<file path="src/rtl/toggle_event_pkg.sv">
`default_nettype none
// ============================================================================
// Module      : toggle_event_pkg
// Description : Shared defaults and minimum-hold-time helper for the toggle
//               event line (transmitter checks and receiver).
// Revision    : 1.0 - initial release
// ============================================================================
package toggle_event_pkg;

    localparam int DEFAULT_SYNC_STAGES   = 2;
    localparam int DEFAULT_PENDING_WIDTH = 4;
    localparam int DEFAULT_FILTER_CYCLES = 16;

    // Cycles a transmitter must hold each level so the receiver is guaranteed to see it.
    function automatic int min_hold_cycles(input int sync_stages,
                                           input int filter_cycles,
                                           input bit filter_en);
        return sync_stages + 1 + (filter_en ? filter_cycles : 0);
    endfunction

endpackage
`default_nettype wire

</file>
<file path="src/rtl/toggle_event_rx_sync_chain.sv">
`default_nettype none
// ============================================================================
// Module      : sync_chain
// Description : SYNC_STAGES-deep flop synchroniser, asynchronous reset to 0.
// Revision    : 1.0 - initial release
// ============================================================================
module sync_chain
    import toggle_event_pkg::*;
#(
    parameter int SYNC_STAGES = DEFAULT_SYNC_STAGES
) (
    input  logic clk,
    input  logic rst,
    input  logic i_d,
    output logic o_q
);

    logic [SYNC_STAGES-1:0] r_chain;

    always_ff @(posedge clk or posedge rst) begin
        if (rst) begin
            r_chain <= '0;
        end else begin
            r_chain <= {r_chain[SYNC_STAGES-2:0], i_d};
        end
    end

    assign o_q = r_chain[SYNC_STAGES-1];

endmodule
`default_nettype wire

</file>
<file path="src/rtl/toggle_event_rx.sv">
`default_nettype none
// ============================================================================
// Module      : toggle_event_rx
// Description : Recovers discrete events from a toggle-encoded level and
//               queues them in a saturating pending counter drained by
//               valid/ready. Optional glitch filter: TOGGLE_EVENT_RX_FILTER_EN.
// Revision    : 1.0 - initial release
// ============================================================================
module toggle_event_rx
    import toggle_event_pkg::*;
#(
    parameter int SYNC_STAGES   = DEFAULT_SYNC_STAGES,
    parameter int PENDING_WIDTH = DEFAULT_PENDING_WIDTH,
    parameter int FILTER_CYCLES = DEFAULT_FILTER_CYCLES
) (
    input  logic                     clk,
    input  logic                     rst,
    input  logic                     toggle_in,
    output logic                     event_valid,
    input  logic                     event_ready,
    output logic [PENDING_WIDTH-1:0] pending,
    output logic                     level,
    output logic                     overflow,
    input  logic                     clear_overflow
);

    localparam logic [PENDING_WIDTH-1:0] c_PEND_MAX = '1;

    logic w_sync;
    logic w_inc;
    logic w_dec;

    sync_chain #(
        .SYNC_STAGES (SYNC_STAGES)
    ) u_sync (
        .clk (clk),
        .rst (rst),
        .i_d (toggle_in),
        .o_q (w_sync)
    );

`ifdef TOGGLE_EVENT_RX_FILTER_EN
    localparam int              c_FW        = $clog2(FILTER_CYCLES + 1);
    localparam logic [c_FW-1:0] c_FILT_LAST = c_FW'(FILTER_CYCLES - 1);

    logic [c_FW-1:0] r_filt_cnt;

    // The new level is accepted on the FILTER_CYCLES-th consecutive mismatch.
    assign w_inc = (w_sync != level) && (r_filt_cnt == c_FILT_LAST);

    always_ff @(posedge clk or posedge rst) begin
        if (rst) begin
            r_filt_cnt <= '0;
        end else if ((w_sync == level) || w_inc) begin
            r_filt_cnt <= '0;
        end else begin
            r_filt_cnt <= r_filt_cnt + 1'b1;
        end
    end
`else
    // FILTER_CYCLES has no effect when the filter is not built.
    logic w_unused_cfg;
    assign w_unused_cfg = (FILTER_CYCLES > 0);

    assign w_inc = (w_sync != level);
`endif

    assign event_valid = (pending != '0);
    assign w_dec       = event_valid & event_ready;

    always_ff @(posedge clk or posedge rst) begin
        if (rst) begin
            level <= 1'b0;
        end else if (w_inc) begin
            level <= ~level;
        end
    end

    always_ff @(posedge clk or posedge rst) begin
        if (rst) begin
            pending  <= '0;
            overflow <= 1'b0;
        end else begin
            case ({w_inc, w_dec})
                2'b10: begin
                    if (pending == c_PEND_MAX) begin
                        overflow <= 1'b1;
                    end else begin
                        pending  <= pending + 1'b1;
                        overflow <= overflow & ~clear_overflow;
                    end
                end
                2'b01: begin
                    pending  <= pending - 1'b1;
                    overflow <= overflow & ~clear_overflow;
                end
                default: begin
                    // Simultaneous inc/dec frees a slot, so it never overflows.
                    overflow <= overflow & ~clear_overflow;
                end
            endcase
        end
    end

endmodule
`default_nettype wire
</file>
<file path="config.mk">
export PLATFORM = ihp-sg13g2
export DESIGN_NAME = toggle_event_rx
export DESIGN_NICKNAME = d
export VERILOG_FILES = /design/src/rtl/toggle_event_pkg.sv /design/src/rtl/toggle_event_rx_sync_chain.sv /design/src/rtl/toggle_event_rx.sv
export SDC_FILE = /design/constraint.sdc
export NUM_CORES = 1
export LEC_CHECK = 0
export ABC_AREA = 1
export BUFFER_PORTS_ARGS = -buffer_cell sg13g2_buf_4
export CAP_MARGIN = 20
export CORE_AREA = 20 20 83 86
export CTS_CLUSTER_SIZE = 4
export DETAILED_ROUTE_END_ITERATION = 8
export DIE_AREA = 0 0 103 106
export GPL_TIMING_DRIVEN = 0
export PLACE_DENSITY = 0.33
export SKIP_CTS_REPAIR_TIMING = 1
export SYNTH_ARGS = -nofsm -noshare
export SYNTH_HDL_FRONTEND = slang
export SYNTH_SLANG_ARGS = --single-unit
</file>
<file path="constraint.sdc">
create_clock -name clk -period 2.35 [get_ports clk]
set_clock_uncertainty 0.2 [all_clocks]
set_input_delay 0.3525 -clock clk [delete_from_list [all_inputs] [get_ports clk]]
set_output_delay 0.3525 -clock clk [all_outputs]
set_load 0.03 [all_outputs]
</file>
======== Word level (Yosys, flattened, before mapping) ========
Index checks and enable logic that the tools add are counted.
storage, ports and cells
  bits in registers ....................... 8
  input port bits ......................... 5
  output and inout port bits .............. 7
  word-level logic and storage cells ...... 22
cells by class
  add/sub/neg operators ................... 2
  equal/unequal tests ..................... 5
  muxes and demuxes ....................... 4
  bitwise logic cells ..................... 4
  reductions and logical operators ........ 3
operators by type and width
  cell                   count
  $pmux W4 S2            1
  $add A4 B1 Y4 const B  1
  $eq A4 B4 Y1 const B   1
  $mux W4                1
  $reduce_bool A4 Y1     1
  $sub A4 B1 Y4 const B  1
  $and A1 B1 Y1          2
  $eq A2 B1 Y1 const B   1
  $eq A2 B2 Y1 const B   1
  $mux W1                2
  $ne A2 B2 Y1 const B   1
  $not A1 Y1             2
  $reduce_and A2 Y1      1
  $reduce_bool A2 Y1     1
  $ne A1 B1 Y1           1

======== Longest topological paths before layout ========
Gate-level depths: netlist of run 1.
  depth in word-level cells ............... 5
  mapped depth ............................ 10
  mapped depth without buffers ............ 10

======== Cells and area by module ========
A second synthesis of run 1 with hierarchy kept.
second synthesis, totals
  cell total of the unflattened synthesis .. 52
  area, all modules ....................... 791.1 µm²
by module, submodules not included
  module           instances  cells an instance  area an instance (µm²)  sequential area each (µm²)
  toggle_event_rx  1          49                 685.8                   293.9
  sync_chain       1          3                  105.2                   98.0

======== Worst setup path before layout of run 1 ========
No wires, ideal clock.
  kind .................................... flip-flop to flip-flop
  start point ............................. reg pending[2]
  end point ............................... reg pending[2]
  arrival time ............................ 932 ps
  data required time ...................... 2030 ps
  path slack .............................. 1098 ps
  cell stages (with the launch flop) ...... 11
  path buffers ............................ 0
  clock period less this slack ............ 1252 ps
  cells stage by stage .................... dfrbpq_1 > nor2_2 > nand2_2 > nand3_1 > nor2_1 > inv_1 > o21ai_1 > nand2_2 > nand2_1 > nand2_1 > nand3_1
between the ends
  longest elaborated chain between the ends .. 5
  elaborated cells between the ends (all ways) .. 12
ends and longest elaborated chain
  item                                                                 RTL line               RTL
  start, declared                                                      toggle_event_rx.sv:21  output logic [PENDING_WIDTH-1:0] pending,
  start signal, assigned                                               toggle_event_rx.sv:89  pending <= pending + 1'b1;
  start signal, assigned                                               toggle_event_rx.sv:94  pending <= pending - 1'b1;
  $reduce_bool A4 Y1 *                                                 toggle_event_rx.sv:68  assign event_valid = (pending != '0);
  net event_valid                                                      toggle_event_rx.sv:19  output logic event_valid,
  $and A1 B1 Y1 *                                                      toggle_event_rx.sv:69  assign w_dec = event_valid & event_ready;
  $eq A2 B2 Y1 / $eq A2 B1 Y1 (equally long branches)                  toggle_event_rx.sv:84  case ({w_inc, w_dec})
  $ne A2 B2 Y1 (no line) / $reduce_bool A2 Y1 (equally long branches)  -
  $reduce_and A2 Y1 (no line)                                          -
Mark *: on every way through the listed nets, which the timed path passes. The rest lies on a longest branch. The select of a mux whose other input is x is not followed.
A chain may end at the register's enable or synchronous reset.

======== Worst setup path after layout of run 1 ========
  start point ............................. reg pending[0]
  end point ............................... reg pending[1]
between the ends
  longest elaborated chain between the ends .. 5
  elaborated cells between the ends (all ways) .. 12
ends and longest elaborated chain
  item
  branches (longest 5 deep; another with $add A4 B1 Y4)
Several ways; the timed one is not identified. The select of a mux whose other input is x is not followed.

==> impl_metrics.tcl, run 1 <==
set metrics [dict create \
    rr_worst_depth 6 \
    end_kind "flop" \
    synth.area.top_cells "dfrbpq_1 53%, nand2_1 6.8%, inv_1 5.9%" \
    total_power_uw 523 \
    yosysUniqueCellTypes 16 \
    cp_data_required_time_ns 2.18 \
    startpoint_type "flop" \
    ios 12 \
    taps 0 \
    cp_common_cell "nor2_1" \
    die_area_sq_um 10900 \
    finalSetupViolations 0 \
    rsz0062_at_grt "false" \
    dieHeight_um 106 \
    ys_seq_area_share_pct 52.7 \
    core-area_sq_um 3770 \
    n_fill_cell 266 \
    synth_flop_cell "dfrbpq_1" \
    insertion_delay_ns 0.15 \
    track_usage_pct 2.11 \
    slew_violations 0 \
    fin_crit_ns 1.28 \
    yosys-top-cells-count "8 x dfrbpq_1, 8 x inv_1, 7 x nand2_1, 4 x nand3_1, 4 x nor2_1" \
    hold_slack_ns 0.000747 \
    clk_path_buf_depth 2 \
    leakage_nw 182 \
    worstSetupPathType "reg2reg" \
    antenna_found_initial 0 \
    gp_congestion 0.480 \
    grt_max_degree 9 \
    cp_max_fo 5 \
    diodes 0 \
    start_util_pct 19.7 \
    numCtsBuffers 3 \
    grt_pass1_vias 357 \
    ys_ff_latch 8 \
    crit_chain "inv_1 -> nor4_1 -> nor2_1 -> nor2_1 -> nand2_1 -> o21ai_1" \
    drive_gt1_share_pct 30.2 \
    outcome "completed" \
    gr-total-overflow 0 \
    num-nets-final 70 \
    grt_pass1_wl_um 2280 \
    dr.first_iter.drc_count 9 \
    ir_worst_vdd_mv 2.82 \
    final_area_sq_um 931 \
    arrival_ns 1.11 \
    post_dp_cell_area_sq_um 904 \
    area_growth_syn_to_layout_pct 25.1 \
    routed_wl_um 1360 \
    routed-via-count 311 \
    critPathMaxStageDelay_ns 0.24 \
    synth.avg_cell_area_sq_um 15.2 \
    hold_class "reg2reg" \
    syn_nets 54 \
    dr.pass1.iters 2 \
    max_cap_viol_count 0 \
    max_freq_ghz 0.781 \
    syn_area_sq_um 744 \
    worst_pin_slew_ns 0.217 \
    hpwlAfterDp_um 1120 \
    antenna_left 0 \
    holdPathStages 0 \
    path_depth 6 \
    synthCells 49 \
    setup_tns_ns 0 \
    wire_per_inst_um 21.7 \
    h-tree-depth 1 \
    yosys.area.top_type_share_pct 52.7 \
    fp.dieW_um 103 \
    p_per_area_nw_per_um2 562 \
    period_share_pct 54.5 \
    ys_warn_count 1 \
    fanout_violations 0 \
    rows 16 \
    viasPerCell 4.94 \
    root_buffer "buf_2" \
    cts.sinks 8 \
    io_buffers 11 \
    critPathBufInv 1 \
    cts_tree "done" \
    clkTransAtPathRegs_ns 0.05 \
    synth.largest_area_cell "dfrbpq_1" \
    crit_family "simple AND/OR/NAND/NOR gates" \
    relSlewSlack_pct 91.3 \
    cpMaxStageDelayCell "dfrbpq_1" \
    drc_errors 0 \
    hold_viol 0 \
]
-- report_power, final --
| part | internal [mW] | switching, mW | total (mW) |
|---|---|---|---|
| clock | 0.0252 | 0.0289 | 0.0543 |
| sequential | 0.233 | 0.0288 | 0.262 |
| combinational | 0.0882 | 0.119 | 0.207 |
| total | 0.347 | 0.177 | 0.523 |
-- registers in the layout, indices dropped and copies added, names as in the netlist --
signal	cells
overflow	1
u_sync.r_chain	2
pending	4
level	1
-- placed cells by master, fill, tap and decap left out, types with 2 or more instances in the layout --
cell type  Yosys  final
inv_1          8      8
xnor2_1        3      3
nand3_1        4      4
nand2_1        7      7
dfrbpq_1       8      8
buf_4          0     11
nand2_2        3      3
nor2_1         4      4
nand2b_1       2      2
buf_2          0      3
o21ai_1        3      3
-- final cells by class --
cell class	count	area [sq um]	area share, %
Buffer	1	7.26	0.780
Clock buffer	3	27.2	2.92
Inverter	8	43.5	4.68
Multi-Input combinational cell	32	301	32.4
Sequential cell	8	392	42.1
Timing Repair Buffer	11	160	17.2
-- cells by family (layout without fill, tap and decap cells) --
family	count (synthesis)	count (layout)	share of synthesized area [%]
simple gates	24	24	28.3
buf+inv	9	23	6.83
flops	8	8	52.7
compound gates	5	5	6.34
xor+xnor	3	3	5.85
-- per-stage QoR --
stage | setup slack, ns | util (%) | cells
after floorplan | 1.10 | - | 49
after global placement | 1.03 | 23.9 | 60
after detailed placement | 1.04 | 23.9 | 60
after CTS | 1.07 | 24.7 | 63
after global routing | 0.918 | 24.7 | 63
final | 1.07 | 24.7 | 63
-- layer usage --
layer / up-vias / GRT usage, % / wire length, um
Metal4: 0 / 0 / 0
Metal5: - / 0 / 0
Metal2: 123 / 4.74 / 758
Metal1: 188 / - / -
Metal3: 0 / 3.82 / 605
-- path summary, 6_finish.rpt --
| kind | from | end | slack [ns] |
|---|---|---|---|
| max | pending[0] | pending[1] | 1.07 |
| min | u_sync.r_chain[0] | u_sync.r_chain[1] | 0.0007 |
| max reg2reg | pending[0] | pending[1] | 1.07 |
| min reg2reg | u_sync.r_chain[0] | u_sync.r_chain[1] | 0.0007 |
| max in group asynchronous | rst | overflow | 1.55 |
| min in group asynchronous | rst | pending[0] | 0.38 |
(Power assumes the default switching activity.)
==> run 2: changes to the inputs <==
Settings changed: ABC_AREA 1 to 0, PLACE_DENSITY 0.33 to 0.34.
Clock period 2.35 ns to 1.25 ns, I/O delays scaled along.
==> impl_metrics.tcl, run 2 <==
set metrics [dict create \
    worstHoldStart "u_sync.r_chain[0]" \
    die_area_sq_um 10900 \
    insertion_delay_ns 0.16 \
    cts.sinks 8 \
    ys_seq_area_share_pct 49.5 \
    holdPathStages 0 \
    synth.area.top_cells "dfrbpq_1 50%, o21ai_1 9.2%, a221oi_1 7.3%" \
    yosysUniqueCellTypes 19 \
    drc_errors 0 \
    yosys-top-cells-count "8 x dfrbpq_1, 8 x o21ai_1, 5 x inv_1, 4 x a221oi_1" \
    viasPerCell 5.55 \
    layout_commonest_cell "buf_4" \
    fin_crit_ns 1.20 \
    wl_metal2_um 741 \
    slew_violations 0 \
    routed_wl_um 1570 \
    gp_congestion 0.474 \
    ys_warn_count 1 \
    cp_data_required_time_ns 1.05 \
    wl_metal4_um 0 \
    violations "hold timing" \
    root_buffer "buf_2" \
    drive_gt1_share_pct 31.9 \
    fanout_violations 0 \
    antenna_left 0 \
    rows 16 \
    outcome "finished, violations left" \
    dieHeight_um 106 \
    layout_common_cells "12 x buf_4, 8 x o21ai_1" \
    r2r-end "pending[2]" \
    p_per_area_nw_per_um2 896 \
    rr_worst_depth 5 \
    routed-via-count 383 \
    final_util_pct 27.8 \
    gr-total-overflow 0 \
    num-nets-final 76 \
    antenna_found_initial 0 \
    start_util_pct 21.0 \
    synth_flop_cell "dfrbpq_1" \
    cp_max_fo 4 \
    fp.dieW_um 103 \
    worstSetupPathType "reg2reg" \
    dr.pass1.iters 4 \
    arrival_ns 1.00 \
    hold_viol 1 \
    grt_pass1_wl_um 2410 \
    wire_per_inst_um 22.7 \
    area_growth_syn_to_layout_pct 32.6 \
    reg_top3 "pending x4, u_sync.r_chain x2" \
    grt_max_degree 9 \
    startpoint_type "flop" \
    ys_ff_latch 8 \
    total_power_uw 940 \
    rrSetupSlack_ns 0.05 \
    synthCells 49 \
    relSlewSlack_pct 90.7 \
    clkTransAtPathRegs_ns 0.04 \
    yosys.area.top_type_share_pct 49.5 \
    ir_worst_vdd_mv 2.69 \
    finalSetupViolations 0 \
    hpwlAfterDp_um 1200 \
    track_usage_pct 2.14 \
    dr.first_iter.drc_count 21 \
    leakage_nw 175 \
    setup_tns_ns 0 \
    max_freq_ghz 0.835 \
    worst_hold_path.endpoint "u_sync.r_chain[1]" \
    wl_metal3_um 826 \
    max_cap_viol_count 0 \
    io_buffers 11 \
    syn_area_sq_um 791 \
    h-tree-depth 1 \
    synth.avg_cell_area_sq_um 16.1 \
    core-area_sq_um 3770 \
    synth.largest_area_cell "dfrbpq_1" \
    largest_register_ffs 4 \
    syn_nets 54 \
    r2r-start "u_sync.r_chain[1]" \
    hold_class "reg2reg" \
    hold_slack_ns -0.000581 \
    n_fill_cell 267 \
    cts_tree "done" \
    clk_path_buf_depth 2 \
    end_kind "flop" \
    grt_pass1_vias 421 \
    period_share_pct 95.8 \
    ios 12 \
    worst_pin_slew_ns 0.234 \
    diodes 0 \
    taps 0 \
    numCtsBuffers 3 \
    top_register "pending" \
]
[run 2: cell types whose count changed after synthesis, sizes merged, moves of 3 or more]
cell	delta
nand2	-7
inv	-3
nor2	-3
o21ai	+5
a221oi	+4
[run 2: worst max-delay path by stage]
stage | startpoint | end | slack, ns | cells after the start
2_1_floorplan | level | pending[2] | 0.03 | 4
3_3_place_gp | level | pending[2] | -0.03 | 4
3_5_place_dp | level | pending[2] | -0.004 | 4
4_1_cts | pending[1] | event_valid | -0.03 | 5
5_1_grt | u_sync.r_chain[1] | pending[2] | -0.0007 | 5
6_report | u_sync.r_chain[1] | pending[2] | 0.05 | 5
[run 2: worst max-delay path, stage by stage (launching register included)]
cell	delay [ns]
dfrbpq_2	0.20
xor2_1	0.13
buf_1	0.12
or2_1	0.14
mux2_1	0.13
a221oi_1	0.13
[run 2: power breakdown]
group | internal (mW) | total, mW | switching (mW)
logic | 0.166 | 0.358 | 0.192
clock network | 0.0475 | 0.103 | 0.0554
registers | 0.432 | 0.479 | 0.0476
total | 0.645 | 0.940 | 0.295
[run 2: logic make-up after synthesis]
kind of cell / Yosys count / synth area share [%]
AND/OR/NAND/NOR: 18 / 20.6
AO/OA/AOI/OAI: 13 / 17.7
flip-flops: 8 / 49.5
buffers and inverters: 6 / 4.36
XOR/XNOR: 3 / 5.50
multiplexers: 1 / 2.29
[run 2: cell type report]
cell class                 instances  area, sq um  share of cell area (%)
sequential                         8          399                    38.1
multi-input combinational         35          365                    34.8
timing repair buffer              17          221                    21.1
inverter                           5         29.0                    2.77
clock buffer                       3         27.2                    2.60
buffer                             1         7.26                   0.692
[run 2: through the flow]
| stage | cells | cell area, sq um | setup WS [ns] |
|---|---|---|---|
| after floorplan | 49 | 791 | 0.0253 |
| after global placement | 60 | 951 | -0.0275 |
| after detailed placement | 61 | 958 | -0.00381 |
| after CTS | 64 | 985 | -0.0342 |
| after global routing | 69 | 1050 | -0.000715 |
| final | 69 | 1050 | 0.0524 |
[run 2: routing by layer]
layer | global-route usage (%) | part of all wire, % | vias to the layer above
Metal1 | - | - | 219
Metal3 | 4.15 | 53 | 0
Metal2 | 4.41 | 47 | 164
Metal5 | 0 | 0 | -
Metal4 | 0 | 0 | 0
==> run 3: changes to the inputs <==
Settings changed: PLACE_DENSITY 0.34 to unset.
Clock period 1.25 ns to 1.09 ns, I/O delays scaled along.
==> impl_metrics.tcl, run 3 (same netlist as run 2, synthesis figures left out) <==
set metrics [dict create \
    setup_tns_ns -0.299 \
    root_buffer "buf_2" \
    worstSetupPathType "reg2reg" \
    grt_pass1_wl_um 2250 \
    arrival_ns 0.99 \
    worst_pin_slew_ns 0.257 \
    relSlewSlack_pct 89.7 \
    end_kind "flop" \
    leakage_nw 169 \
    ir_worst_vdd_mv 3.72 \
    r2r-start "level" \
    max_cap_viol_count 0 \
    period_share_pct 106 \
    hold_viol 0 \
    gr-total-overflow 0 \
    track_usage_pct 1.97 \
    fp.dieW_um 103 \
    io_buffers 11 \
    area_growth_syn_to_layout_pct 48.2 \
    start_util_pct 21.0 \
    drc_errors 0 \
    cts_tree "done" \
    outcome "finished, violations left" \
    wl_metal3_um 728 \
    finalSetupViolations 6 \
    largest_register_ffs 4 \
    cts.sinks 8 \
    startpoint_type "flop" \
    clkTransAtPathRegs_ns 0.05 \
    fin_crit_ns 1.16 \
    crit_start "level" \
    reg_top3 "pending x4, u_sync.r_chain x2" \
    gp_congestion 0.495 \
    antenna_left 0 \
    clk_path_buf_depth 2 \
    rows 16 \
    viasPerCell 5.39 \
    layout_commonest_cell "buf_1" \
    routed_wl_um 1690 \
    rrSetupSlack_ns -0.07 \
    taps 0 \
    final_util_pct 31.1 \
    grt_pass1_vias 396 \
    max_freq_ghz 0.864 \
    hold_slack_ns 0.0120 \
    violations "setup timing" \
    hpwlAfterDp_um 1180 \
    diodes 0 \
    r2r-end "overflow" \
    dr.pass1.iters 4 \
    rsz0062_at_grt "true" \
    wl_metal4_um 52 \
    antenna_found_initial 0 \
    core-area_sq_um 3770 \
    dr.first_iter.drc_count 26 \
    ios 12 \
    die_area_sq_um 10900 \
    p_per_area_nw_per_um2 1010 \
    rr_worst_depth 4 \
    drive_gt1_share_pct 28.7 \
    layout_common_cells "15 x buf_1, 10 x buf_4, 8 x o21ai_1" \
    slew_violations 0 \
    cp_max_fo 7 \
    endpoint "overflow" \
    numCtsBuffers 3 \
    wl_metal2_um 905 \
    fin_ws_ns -0.0673 \
    fanout_violations 0 \
    insertion_delay_ns 0.15 \
    routed-via-count 431 \
    wire_per_inst_um 21.1 \
    num-nets-final 86 \
    grt_max_degree 9 \
    hold_class "in2reg" \
    dieHeight_um 106 \
    top_register "pending" \
    h-tree-depth 1 \
    cp_data_required_time_ns 0.92 \
]
## run 3: final cells by class
type,count,area (sq um)
Multi-Input combinational cell,35,365
Buffer,1,7.26
Inverter,5,45.4
Sequential cell,8,401
Timing Repair Buffer,27,319
Clock buffer,4,34.5
Fill cell,258,2600
## run 3: critical path: stages, from the launching register on
cell,delay [ns]
dfrbpq_2,0.20
xor2_1,0.25
nand4_1,0.19
buf_1,0.12
o21ai_1,0.08
## run 3: worst min path at each step
stage	startpoint	endpoint	slack [ns]	cells after the start
2_1_floorplan	u_sync.r_chain[0]	u_sync.r_chain[1]	-0.02	0
3_3_place_gp	u_sync.r_chain[0]	u_sync.r_chain[1]	-0.01	0
3_5_place_dp	u_sync.r_chain[0]	u_sync.r_chain[1]	-0.02	0
4_1_cts	toggle_in	u_sync.r_chain[0]	-0.10	1
5_1_grt	clear_overflow	overflow	0.007	3
6_report	clear_overflow	overflow	0.01	3
## run 3: through the flow
step / setup slack, ns / total power, mW / cell area (sq um) / instances
floorplan: -0.0613 / 0.783 / 793 / 49
global placement: -0.128 / 0.919 / 953 / 60
detailed placement: -0.131 / 0.934 / 960 / 61
CTS: -0.147 / 1.06 / 994 / 65
global route: -0.131 / 1.24 / 1170 / 80
finish: -0.0673 / 1.18 / 1170 / 80
## run 3: routing by layer
metal	vias to the layer above	part of all wire [%]	global-route usage, %
Metal5	-	0	0
Metal4	0	3.1	0
Metal3	14	43	3.75
Metal2	177	54	4.14
Metal1	240	-	-
## run 3: where the power goes
group	switching, mW	internal (mW)
clock	0.0607	0.0646
combinational	0.248	0.240
sequential	0.0655	0.499
total	0.374	0.804
